File: src/rtl/mem_port_arbiter.sv
// Arbiter sharing one synchronous single-port memory between instruction fetch and load/store.
// Data has priority; a saturating streak counter forces a fetch grant after MAX_DATA_STREAK data wins.
module mem_port_arbiter #(
    parameter int AW              = 32,
    parameter int DW              = 32,
    parameter int MAX_DATA_STREAK = 4
) (
    input  logic          clk,
    input  logic          reset,
    input  logic          clk_en,
    input  logic          if_req,
    input  logic [AW-1:0] if_addr,
    output logic          if_gnt,
    output logic          if_rvalid,
    output logic [DW-1:0] if_rdata,
    input  logic          d_req,
    input  logic          d_we,
    input  logic [AW-1:0] d_addr,
    input  logic [DW-1:0] d_wdata,
    output logic          d_gnt,
    output logic          d_rvalid,
    output logic [DW-1:0] d_rdata,
    output logic          mem_en,
    output logic          mem_we,
    output logic [AW-1:0] mem_addr,
    output logic [DW-1:0] mem_wdata,
    input  logic [DW-1:0] mem_rdata,
    output logic          err_misalign
);

    localparam int SW = $clog2(MAX_DATA_STREAK + 1);

    typedef enum logic [1:0] {
        S_IDLE,
        S_ACCESS,
        S_RESP
    } state_t;

    state_t        r_state;
    state_t        w_next;
    logic          r_own_if;
    logic          r_we;
    logic          r_mis;
    logic [AW-1:0] r_addr;
    logic [DW-1:0] r_wdata;
    logic [SW-1:0] r_streak;
    logic          r_if_rvalid;
    logic          r_d_rvalid;
    logic [DW-1:0] r_if_rdata;
    logic [DW-1:0] r_d_rdata;
    logic          r_err;

    logic          w_streak_full;
    logic          w_any_req;
    logic          w_pick_if;
    logic [AW-1:0] w_sel_addr;
    logic          w_sel_mis;
    logic          w_active;

    assign w_streak_full = (r_streak == SW'(MAX_DATA_STREAK));
    assign w_any_req     = if_req | d_req;
    assign w_pick_if     = if_req & (~d_req | w_streak_full);
    assign w_sel_addr    = w_pick_if ? if_addr : d_addr;
    assign w_sel_mis     = (w_sel_addr[1:0] != 2'b00);

    always_comb begin
        w_next   = r_state;
        w_active = 1'b0;
        if_gnt   = 1'b0;
        d_gnt    = 1'b0;
        mem_en   = 1'b0;
        mem_we   = 1'b0;
        case (r_state)
            S_IDLE:   if (w_any_req) w_next = S_ACCESS;
            S_ACCESS: begin
                w_next   = r_we ? S_IDLE : S_RESP;
                // Gated by clk_en so a stalled ACCESS cycle neither grants nor touches memory.
                w_active = clk_en;
                if_gnt   = w_active & r_own_if;
                d_gnt    = w_active & ~r_own_if;
                mem_en   = w_active & ~r_mis;
                mem_we   = w_active & ~r_mis & r_we;
            end
            S_RESP:   w_next = S_IDLE;
            default:  w_next = S_IDLE;
        endcase
    end

    always_ff @(posedge clk or posedge reset) begin
        if (reset) begin
            r_state     <= S_IDLE;
            r_own_if    <= 1'b0;
            r_we        <= 1'b0;
            r_mis       <= 1'b0;
            r_addr      <= '0;
            r_wdata     <= '0;
            r_streak    <= '0;
            r_if_rvalid <= 1'b0;
            r_d_rvalid  <= 1'b0;
            r_if_rdata  <= '0;
            r_d_rdata   <= '0;
            r_err       <= 1'b0;
        end else if (clk_en) begin
            r_state     <= w_next;
            r_if_rvalid <= 1'b0;
            r_d_rvalid  <= 1'b0;
            case (r_state)
                S_IDLE: if (w_any_req) begin
                    r_own_if <= w_pick_if;
                    r_we     <= w_pick_if ? 1'b0 : d_we;
                    r_addr   <= w_sel_addr;
                    r_wdata  <= w_pick_if ? '0 : d_wdata;
                    r_mis    <= w_sel_mis;
                    r_err    <= r_err | w_sel_mis;
                    // A data win only counts toward the streak while fetch is actually waiting.
                    if (w_pick_if)
                        r_streak <= '0;
                    else if (if_req && !w_streak_full)
                        r_streak <= r_streak + 1'b1;
                end
                S_RESP: begin
                    if (r_own_if) begin
                        r_if_rvalid <= 1'b1;
                        r_if_rdata  <= r_mis ? '0 : mem_rdata;
                    end else begin
                        r_d_rvalid  <= 1'b1;
                        r_d_rdata   <= r_mis ? '0 : mem_rdata;
                    end
                end
                default: ;
            endcase
        end
    end

    assign if_rvalid    = r_if_rvalid;
    assign if_rdata     = r_if_rdata;
    assign d_rvalid     = r_d_rvalid;
    assign d_rdata      = r_d_rdata;
    assign mem_addr     = r_addr;
    assign mem_wdata    = r_wdata;
    assign err_misalign = r_err;

endmodule

File: config.mk
export PLATFORM = ihp-sg13g2
export DESIGN_NAME = mem_port_arbiter
export DESIGN_NICKNAME = d
export VERILOG_FILES = /design/src/rtl/mem_port_arbiter.sv
export SDC_FILE = /design/constraint.sdc
export NUM_CORES = 1
export LEC_CHECK = 0
export BUFFER_PORTS_ARGS = -buffer_cell sg13g2_buf_2
export CAP_MARGIN = 10
export CORE_ASPECT_RATIO = 0.6
export CORE_MARGIN = 22
export CORE_UTILIZATION = 49
export DETAILED_ROUTE_END_ITERATION = 7
export GPL_ROUTABILITY_DRIVEN = 0
export PLACE_DENSITY = 0.93
export SLEW_MARGIN = 10
export SYNTH_ARGS = -nofsm -noshare
export SYNTH_HDL_FRONTEND = slang
export SYNTH_SLANG_ARGS = --single-unit
File: constraint.sdc
create_clock -name clk -period 4.3 [get_ports clk]
set_input_delay 0.645 -clock clk [delete_from_list [all_inputs] [get_ports clk]]
set_output_delay 0.645 -clock clk [all_outputs]
set_load 0.02 [all_outputs]
# Word-level counts from Yosys, hierarchy flattened
# Index checks and enable logic that the tools add are counted.
# Widths: inputs -> output; s select.
classes:
  n_addsub: 1
  n_mul: 0
  n_div: 0
  order_cmp: 0
  eq_ne: 4
  n_shift: 0
  mux: 17
  n_bitwise: 11
  n_reduce_logical: 10
ops:
  columns: ["op", "n"]
  rows:
  - ["$mux 32", 3]
  - ["$mux 1", 9]
  - ["$reduce_and 3->1", 3]
  - ["$mux 3", 2]
  - ["$and 1x1->1", 5]
  - ["$mux 2", 2]
  - ["$pmux 2 s2", 1]
  - ["$reduce_and 4->1", 1]
  - ["$reduce_bool 2->1", 2]
  - ["$add 3x1->3 const B", 1]
  - ["$eq 3x3->1 const B", 1]
  - ["$not 1->1", 3]
  - ["$or 1x1->1", 3]
  - ["$eq 2x1->1 const B", 1]
  - ["$eq 2x2->1 const B", 1]
  - ["$logic_not 2->1", 1]
  - ["$ne 2x2->1 const B", 1]
  - ["$reduce_and 2->1", 1]
  - ["$logic_and 1x1->1", 1]
  - ["$logic_not 1->1", 1]
word_totals:
  ff_bits: 139
  latch_bits: 0
  ram_bits: 0
  mem_bits_ro: 0
  in_bits: 134
  output_inout_bits: 135
  word_cells: 55
  n_memories: 0

# Depth between registers and ports, before layout
# Gate-level depths: netlist (run 1).
logic_depth:
  word_depth: 6
  depth_mapped: 8
  depth_no_buf: 4

# Worst setup path before layout (run 1)
# No wires, ideal clock.
synth_timing:
  kind: "input port to output port"
  from: "in clk_en"
  to: "out mem_we"
  arrival_ps: 1253
  t_required_ps: 3655
  path_slack_ps: 2402
  cell_stages: 5
  n_path_buf: 1
  path_cell_list: "buf_8 nor2b_2 nand2_1 nor2_1 and2_1"
synth_between:
  elab_chain_cells: 3
synth_lines:
  columns: ["element", "line", "source"]
  rows:
  - ["start: declaration", "10", "input logic clk_en,"]
  - ["$and 1x1->1 (2 in series)", "82", "mem_we = w_active & ~r_mis & r_we;"]
  - ["$mux 1", "73", "case (r_state)"]
  - ["end: declaration", "24", "output logic mem_we,"]
# No other way between the ends.

# Final worst setup path (run 1)
# Same ends and word-level chain as after synthesis.

==> metrics, run 1 <==
status=complete, but fails checks; violated checks=max-fanout violations; Final #Nets=1035; drt total wl=28100 um; placed cell count=850; largest net degree at the start of global routing=17; critical path cell sequence=buf_2 > nor2b_2 > nand2_1 > nor2_1 > and2_1 > buf_2; worst-case reg-to-reg path depth=7; Metal2 Wirelength=15800 um; Setup Buffers After CTS=0; RSZ-0062 raised after global routing=no; Synth cell types=24; Critical Path Slowest Stage Cell=nor2b_2; Die X=237 um; hold_buf cts=0; first-pass GRT wire length=41400 um; Comb power frac=0.246; starting DRC count in detailed routing=290; area leader, netlist=dfrbpq_1; core area=21900 um2; power share of the sequential group=0.479; ranking of synthesized cells by area=dfrbpq_1 (62%), mux2_1 (11%), nand2_1 (4.6%); H-tree levels=5; Syn Nets=688; PnR worst setup slack=2.36 ns; Synth Warn #=1; register area share after synthesis=0.620; Fmax achieved=516 MHz; drt drc=0; crit end category=primary output; worst skew pair latency=0.36 ns; maximum capacitance violations=0; Metal3 WL post-DR=11500 um; worst-path fanout max=7; TritonCTS Buffers=49; Startpoint Class=primary input; die area=38000 um2; Ant. Diodes=0; worst endpoint required time=3.65 ns; CP Buf/Inv Count=2; Crit path top cell by count=buf_2; Seq cells post-synth=139; power density cells=380 nW/um2; post-route ant nets=0; All-Layer GR Usage=0.0966; Root Driver=buf_8; synthesized area per cell=19.8 um2; Mapped Area=11000 um2; critical path's largest stage delay=0.15 ns; Max-slew headroom=0.887; Site Rows=30; Final Setup Violations=0; Fin. Hold Viols=0; drt pass-1 iters=4; Layout area overhead=36.5%; commonest non-fill, non-tap cells in the layout=buf_2 (268), dfrbpq_1 (139), inv_1 (80); Worst Max-Slew Pin Slew=0.284 ns; DR WL Metal4=728 um; pins over their fanout limit=1; HPWL after detailed placement=22600 um; num tapcells=0; sw frac=0.262; worst reg2reg path endpoint=if_rdata[18]$_DFFE_PP0P_; via-per-instance ratio=5.67; min Tclk post-route=1.94 ns; Initial Util=0.502; Final Max Slew Viols=0; Synth Instances=554; Critical Path Source=clk_en; Worst setup endpoint=mem_we; clk sinks=139; Int Power=4210 uW; fin crit share=0.450; CTS tree=built; clock buffer depth=3; Pleak=0.562 uW; initial antenna violation count=0; clock skew=0.00723 ns; vias=5163; Hold WS=0.284 ns; port bufs=268; flop2flop setup slack=2.56 ns; setup_tns=0 ns; Reg2Reg Launch Point=r_state[0]$_DFFE_PP0P_; number of global-route vias before repair=5456; share of layout cells above drive strength 1=0.351; gr ovfl total=0; clk slew on worst S/H paths=0.03 ns; WL/cell=30.8 um; CP arrival=1.29 ns; most common cell after layout, fill and taps aside=buf_2; Worst VDD drop=11900 uV; Final Non-Filler Cells=910; post-synth top area share=0.620; # IOs=269; Die Span Y=160 um; Clock power frac=0.276; Post-CTS Resized=0; post-place setup slack=2.04 ns; critical path type=primary input to primary output; class of the worst hold path=flip-flop to flip-flop; P_sw=1490 uW; Worst path depth=6; Worst path top cell family by delay=simple AND/OR/NAND/NOR gates
[power groups by stage]
stage | Clock [uW] | Sequential, uW | Combinational (uW)
final | 1570 | 2730 | 1400
after global routing | 1650 | 2770 | 1520
after CTS | 1580 | 2730 | 1420
after detailed placement | 0 | 2740 | 1410
after global placement | 0 | 2720 | 1370
after floorplan | 0 | 3000 | 509
[worst register-to-register path: stages (launching register included)]
cell,delay [ns]
dfrbpq_1,0.22
nor2b_1,0.11
and3_1,0.23
buf_1,0.20
buf_1,0.20
buf_1,0.19
buf_1,0.25
mux2_1,0.22
[Yosys cell counts]
library cell / count
nor2b_1: 39
a221oi_1: 1
nor2_2: 1
mux2_1: 64
nor2_1: 3
buf_4: 8
buf_1: 12
inv_1: 69
or2_1: 2
buf_2: 10
nor2b_2: 1
nand2_1: 70
nand3_1: 4
buf_8: 7
o21ai_1: 40
dfrbpq_1: 139
nand4_1: 2
and2_1: 2
a22oi_1: 33
and3_1: 2
nand2b_1: 8
a21o_1: 2
nor3_1: 2
a21oi_1: 33
[sequential cells by signal, indices dropped and copies added (netlist names)]
register      cells
r_own_if          1
r_mis             1
mem_wdata        32
if_rvalid         1
mem_addr         32
r_state           2
d_rdata          32
r_streak          3
d_rvalid          1
r_we              1
if_rdata         32
err_misalign      1
[area by class of cell]
cell class / instances / area [um2]
clock buffers: 49 / 1500
clock inverters: 11 / 59.9
fillers: 976 / 6890
inverters: 69 / 376
multi-input cells: 309 / 3340
flip-flops and latches: 139 / 6810
repair buffers: 333 / 2900
[cells by family (layout without fill, tap and decap cells)]
group                  count (synthesis)  after routing  synth area share
and+or+nand+nor                      136            136             0.102
DFF                                  139            139             0.620
muxes                                 64             64             0.106
AOI/OAI and AO/OA                    109            109            0.0965
buffers and inverters                106            462            0.0760
[worst min-delay path by stage]
stage,start,endpoint,slack (ns),cells after the start
6_report,mem_wdata[15]$_DFFE_PP0P_,mem_wdata[15]$_DFFE_PP0P_,0.28,2
3_3_place_gp,mem_wdata[24]$_DFFE_PP0P_,mem_wdata[24]$_DFFE_PP0P_,0.27,2
3_5_place_dp,mem_wdata[1]$_DFFE_PP0P_,mem_wdata[1]$_DFFE_PP0P_,0.28,2
4_1_cts,mem_wdata[24]$_DFFE_PP0P_,mem_wdata[24]$_DFFE_PP0P_,0.28,2
5_1_grt,mem_wdata[1]$_DFFE_PP0P_,mem_wdata[1]$_DFFE_PP0P_,0.30,2
2_1_floorplan,r_we$_DFFE_PP0P_,r_we$_DFFE_PP0P_,0.27,2
[through the flow]
stage	area [um2]	utilization	total power, uW
6_report	15000	0.685	5700
5_1_grt	15000	0.685	5940
3_5_place_dp	13400	0.614	4150
4_1_cts	15000	0.685	5740
3_3_place_gp	13400	0.614	4100
2_1_floorplan	11000	-	3510
[metal layers]
metal,track usage,part of all wire,vias to the layer above
Metal5,0,0.00036,-
Metal3,0.141,0.41,116
Metal2,0.257,0.56,2400
Metal1,-,-,2645
Metal4,0,0.026,2
Power figures use the tool's default switching activity.
==> run 2: changes to the inputs <==
--- a/config.mk
+++ b/config.mk
@@ -5,14 +5,15 @@
 export SDC_FILE = /design/constraint.sdc
 export NUM_CORES = 1
 export LEC_CHECK = 0
+export ABC_AREA = 1
 export BUFFER_PORTS_ARGS = -buffer_cell sg13g2_buf_2
 export CAP_MARGIN = 10
 export CORE_ASPECT_RATIO = 0.6
 export CORE_MARGIN = 22
-export CORE_UTILIZATION = 49
+export CORE_UTILIZATION = 45
 export DETAILED_ROUTE_END_ITERATION = 7
 export GPL_ROUTABILITY_DRIVEN = 0
-export PLACE_DENSITY = 0.93
+export PLACE_DENSITY = 0.91
 export SLEW_MARGIN = 10
 export SYNTH_ARGS = -nofsm -noshare
 export SYNTH_HDL_FRONTEND = slang
==> constraint.sdc (replaced) <==
create_clock -name clk -period 1.6 [get_ports clk]
set_input_delay 0.24 -clock clk [delete_from_list [all_inputs] [get_ports clk]]
set_output_delay 0.24 -clock clk [all_outputs]
set_load 0.02 [all_outputs]
==> metrics, run 2 <==
DR WL Metal4=705 um; ranking of synthesized cells by area=dfrbpq_1 (62%), a21oi_1 (13%), inv_1 (7.1%); Reg2Reg Launch Point=r_streak[0]$_DFFE_PP0P_; top_reg_cell synth=dfrbpq_1; Placed Area=13600 um2; Final #Nets=1154; Metal3 WL post-DR=14800 um; Metal2 Wirelength=14600 um; Final Non-Filler Cells=1029; violated checks=max-fanout violations; setup_tns=0 ns; first-pass GRT wire length=43800 um; Critical Path Slowest Stage Cell=dfrbpq_1; class of the worst hold path=primary input to flip-flop; Critical Path Source=r_streak[0]$_DFFE_PP0P_; die area=40400 um2; worst endpoint required time=1.83 ns; H-tree levels=5; most common cell after layout, fill and taps aside=buf_2; Syn Nets=786; Final Max Slew Viols=0; worst-path fanout max=8; Synth Warn #=1; Layout fillers=1117; # IOs=269; power share of the sequential group=0.474; sequential cell area=6810 um2; Crit path top cell by count=nand2_1; commonest non-fill, non-tap cells in the layout=buf_2 (272), a21oi_1 (162), inv_1 (152); core area=23500 um2; RSZ-0062 raised after global routing=no; Clock power frac=0.271; Setup Buffers After CTS=0; CP Buf/Inv Count=3; Pleak=0.652 uW; via-per-instance ratio=5.63; Die Span Y=165 um; most instantiated library cell after synthesis=a21oi_1; post-route ant nets=0; Int Power=11300 uW; hold_buf cts=0; All-Layer GR Usage=0.0968; vias=5790; Die X=245 um; Worst path top cell family by delay=simple AND/OR/NAND/NOR gates; synthesized area per cell=16.7 um2; Worst VDD drop=13600 uV; maximum capacitance violations=0; clock buffer depth=3; Fmax achieved=761 MHz; critical path cell sequence=nor2_1 > nand2_1 > nand2_1 > nand2_1 > inv_4 > buf_1 > buf_1 > nand2_1 > a22oi_1; Site Rows=31; Comb power frac=0.255; Layout Utilization=0.646; port bufs=268; post-synth top area share=0.624; Mapped Area=10900 um2; placed cell count=969; register area share after synthesis=0.624; Ant. Diodes=0; status=complete, but fails checks; critical path type=flip-flop to flip-flop; drt total wl=30100 um; Max-slew headroom=0.898; num tapcells=0; Post-CTS Resized=0; sw frac=0.278; starting DRC count in detailed routing=326; Worst Max-Slew Pin Slew=0.257 ns; Synth Instances=652; clk sinks=139; fin crit share=0.822; Hold Path Origin=d_wdata[9]; initial antenna violation count=0; P_sw=4340 uW; Final Setup Violations=0; clk slew on worst S/H paths=0.03 ns; area leader, netlist=dfrbpq_1; CTS tree=built; Synth cell types=19; Root Driver=buf_8; Fin. Hold Viols=0; CP arrival=1.54 ns; Startpoint Class=flip-flop; min Tclk post-route=1.31 ns; share of layout cells above drive strength 1=0.319; Layout area overhead=39.0%; drt drc=0; synth cell count leaders=a21oi_1 (162), inv_1 (142), dfrbpq_1 (139), nand2_1 (73), o21ai_1 (40); power density cells=1030 nW/um2; WL/cell=29.2 um; crit end category=flip-flop; multi-input logic area=2890 um2; Seq cells post-synth=139; drt pass-1 iters=5; critical path's largest stage delay=0.20 ns; TritonCTS Buffers=49; gr ovfl total=0; pins over their fanout limit=1; Initial Util=0.464; largest net degree at the start of global routing=17; worst skew pair latency=0.36 ns; clock skew=0.00925 ns; HPWL after detailed placement=23800 um; Design Area, Final=15200 um2; number of global-route vias before repair=6030
## run 2: cell types whose count changed in the layout (fill, tap and decap cells not counted), sizes merged, moves of 3 or more
cell / before / now
a21oi: 33 / 162
inv: 80 / 155
mux2: 64 / 0
nor2b: 40 / 1
buf: 382 / 408
nand2b: 8 / 2
nand3: 4 / 8
a22oi: 33 / 30
nand2: 70 / 73
nor2: 4 / 7
## run 2: worst paths after layout
| path | endpoint | slack [ns] | cells past startpoint |
|---|---|---|---|
| max in group asynchronous | mem_addr[22]$_DFFE_PP0P_ | 0.97 | 4 |
| worst max register to register | mem_addr[8]$_DFFE_PP0P_ | 0.29 | 9 |
| min in group asynchronous | d_rdata[22]$_DFFE_PP0P_ | 0.23 | 3 |
| worst max-delay path | mem_addr[8]$_DFFE_PP0P_ | 0.29 | 9 |
| worst min-delay path | mem_wdata[9]$_DFFE_PP0P_ | 0.04 | 3 |
| worst min register to register | r_state[1]$_DFFE_PP0P_ | 0.27 | 1 |
## run 2: cell families (layout without fill, tap and decap cells)
| logic type | after synthesis | count (layout) | synth area share |
|---|---|---|---|
| xor+xnor | 1 | 1 | 0.00133 |
| simple gates | 94 | 94 | 0.0658 |
| flops | 139 | 139 | 0.624 |
| buf+inv | 186 | 563 | 0.112 |
| compound gates | 232 | 232 | 0.198 |
## run 2: layout make-up
cell class,instances,area share
Clock buffer,49,0.0991
Clock inverter,11,0.00394
Inverter,144,0.0527
Multi-Input combinational cell,327,0.191
Sequential cell,139,0.449
Timing Repair Buffer,359,0.205
## run 2: layer usage
metal / vias to the layer above / part of all wire / GRT usage
Metal1: 2953 / - / -
Metal5: - / 0 / 0
Metal2: 2706 / 0.48 / 0.225
Metal3: 131 / 0.49 / 0.169
Metal4: 0 / 0.023 / 0
## run 2: power by group through the flow
stage               clock network (uW)  logic, uW  registers, uW
CTS                               4250       3980           7380
global placement                     0       3830           7340
detailed placement                   0       3950           7380
floorplan                            0       1270           8130
finish                            4230       3980           7390
global route                      4420       4290           7480
## run 2: through the flow
| stage | power [uW] | hold slack, ns | setup slack [ns] |
|---|---|---|---|
| 2_1_floorplan | 9400 | 0.257 | 0.547 |
| 3_3_place_gp | 11200 | 0.264 | 0.245 |
| 3_5_place_dp | 11300 | 0.270 | 0.197 |
| 4_1_cts | 15600 | 0.0213 | 0.286 |
| 5_1_grt | 16200 | 0.0232 | 0.134 |
| 6_report | 15600 | 0.0416 | 0.285 |
## run 2: worst min-delay path: cells and delay by family
kind                   cells  cell delay [ns]
AO/OA/AOI/OAI              1             0.04
buffers and inverters      1             0.06
AND/OR/NAND/NOR            1             0.03
==> run 3: changes to the inputs <==
==> constraint.sdc (replaced) <==
create_clock -name clk -period 1.2 [get_ports clk]
set_input_delay 0.18 -clock clk [delete_from_list [all_inputs] [get_ports clk]]
set_output_delay 0.18 -clock clk [all_outputs]
set_load 0.02 [all_outputs]
==> metrics, run 3 (synthesis gave the netlist of run 2 again) <==
Layout fillers=927; CTS tree=built; HPWL after detailed placement=24300 um; die area=40400 um2; Layout Utilization=0.705; port bufs=268; most common cell after layout, fill and taps aside=buf_2; class of the worst hold path=primary input to flip-flop; commonest non-fill, non-tap cells in the layout=buf_2 (292), a21oi_1 (160), inv_1 (151); pins over their fanout limit=1; Root Driver=buf_8; Final Setup Violations=0; # IOs=269; drt drc=0; post-place setup slack=0.00559 ns; min Tclk post-route=1.17 ns; Worst Max-Slew Pin Slew=0.249 ns; WL/cell=32.1 um; first-pass GRT wire length=51600 um; drt pass-1 iters=4; Die Span Y=165 um; post-route ant nets=0; num tapcells=0; Startpoint Class=flip-flop; Fmax achieved=855 MHz; power density cells=1290 nW/um2; worst endpoint required time=1.40 ns; crit end category=flip-flop; Worst VDD drop=18300 uV; TritonCTS Buffers=49; share of layout cells above drive strength 1=0.332; Fin. Hold Viols=0; clk sinks=139; number of global-route vias before repair=6648; PnR worst setup slack=0.0309 ns; critical path type=flip-flop to flip-flop; starting DRC count in detailed routing=460; via-per-instance ratio=6.02; Final Non-Filler Cells=1110; clk slew on worst S/H paths=0.03 ns; Design Area, Final=16600 um2; Ant. Diodes=0; Placed Area=13800 um2; core area=23500 um2; fin crit share=0.974; drt total wl=35600 um; Die X=245 um; Initial Util=0.464; maximum capacitance violations=0; Final #Nets=1235; clock skew=0.00741 ns; Site Rows=31; worst-path fanout max=8; flop2flop setup slack=0.03 ns; Final Max Slew Viols=0; Max-slew headroom=0.901; violated checks=max-fanout violations; CP arrival=1.37 ns; vias=6681; largest net degree at the start of global routing=17; Tot Pwr=21400 uW; gr ovfl total=0; clock buffer depth=3; initial antenna violation count=0; placed cell count=980; Layout area overhead=51.9%; Pleak=0.615 uW; All-Layer GR Usage=0.114; status=complete, but fails checks; H-tree levels=5; worst skew pair latency=0.37 ns
[run 3: through the flow]
| stage | TNS (ns) | hold slack (ns) |
|---|---|---|
| finish | 0 | 0.0114 |
| global route | -0.0505 | 0.000758 |
| CTS | -0.00739 | 0.000640 |
| detailed placement | 0 | 0.278 |
| global placement | 0 | 0.263 |
| floorplan | 0 | 0.254 |
[run 3: critical path, cell delays in order (launching register included)]
cell and delay (ns):
dfrbpq_2 0.20, nor2_1 0.05, nand2_1 0.04, nand2_1 0.10, nand2_2 0.08, buf_2 0.12, buf_2 0.15, a21oi_1 0.09
a22oi_1 0.17
[run 3: layer usage]
layer | up-vias | wire length (um) | share of wire | track usage
Metal1 | 3120 | - | - | -
Metal2 | 3274 | 17600 | 0.50 | 0.288
Metal3 | 287 | 15900 | 0.45 | 0.179
Metal4 | 0 | 2110 | 0.059 | 0.00503
Metal5 | - | 0 | 0 | 0
[run 3: final cells by class]
type                    count  area [um2]  share of cell area
multi-input cells         327        2920               0.176
clock buffers              49        1500              0.0907
repair buffers            440        4490               0.270
inverters                 144         802              0.0484
flip-flops and latches    139        6810               0.411
clock inverters            11        59.9             0.00361
[run 3: path summary, 6_finish.rpt]
path	from	end	cells after the start
worst max-delay path	r_streak[0]$_DFFE_PP0P_	mem_addr[17]$_DFFE_PP0P_	8
max in group asynchronous	reset	d_rdata[18]$_DFFE_PP0P_	5
min in group asynchronous	reset	if_rdata[5]$_DFFE_PP0P_	3
worst min register to register	if_rdata[20]$_DFFE_PP0P_	if_rdata[20]$_DFFE_PP0P_	2
worst min-delay path	d_wdata[27]	mem_wdata[27]$_DFFE_PP0P_	3
worst max register to register	r_streak[0]$_DFFE_PP0P_	mem_addr[17]$_DFFE_PP0P_	8
[run 3: timing repair]
item / CTS / global route
hold buffers: 66 / 1
gates resized for setup: 1 / 16
endpoints found under the hold margin: 66 / 1
pin swaps: 2 / 4
setup buffers: 1 / 2
endpoints found under the setup margin: 2 / 53
[run 3: power by group]
group / switching [uW] / total (uW) / internal [uW]
Combinational: 3560 / 5740 / 2180
Clock: 1720 / 5700 / 3970
Sequential: 861 / 9950 / 9090
Total: 6140 / 21400 / 15200
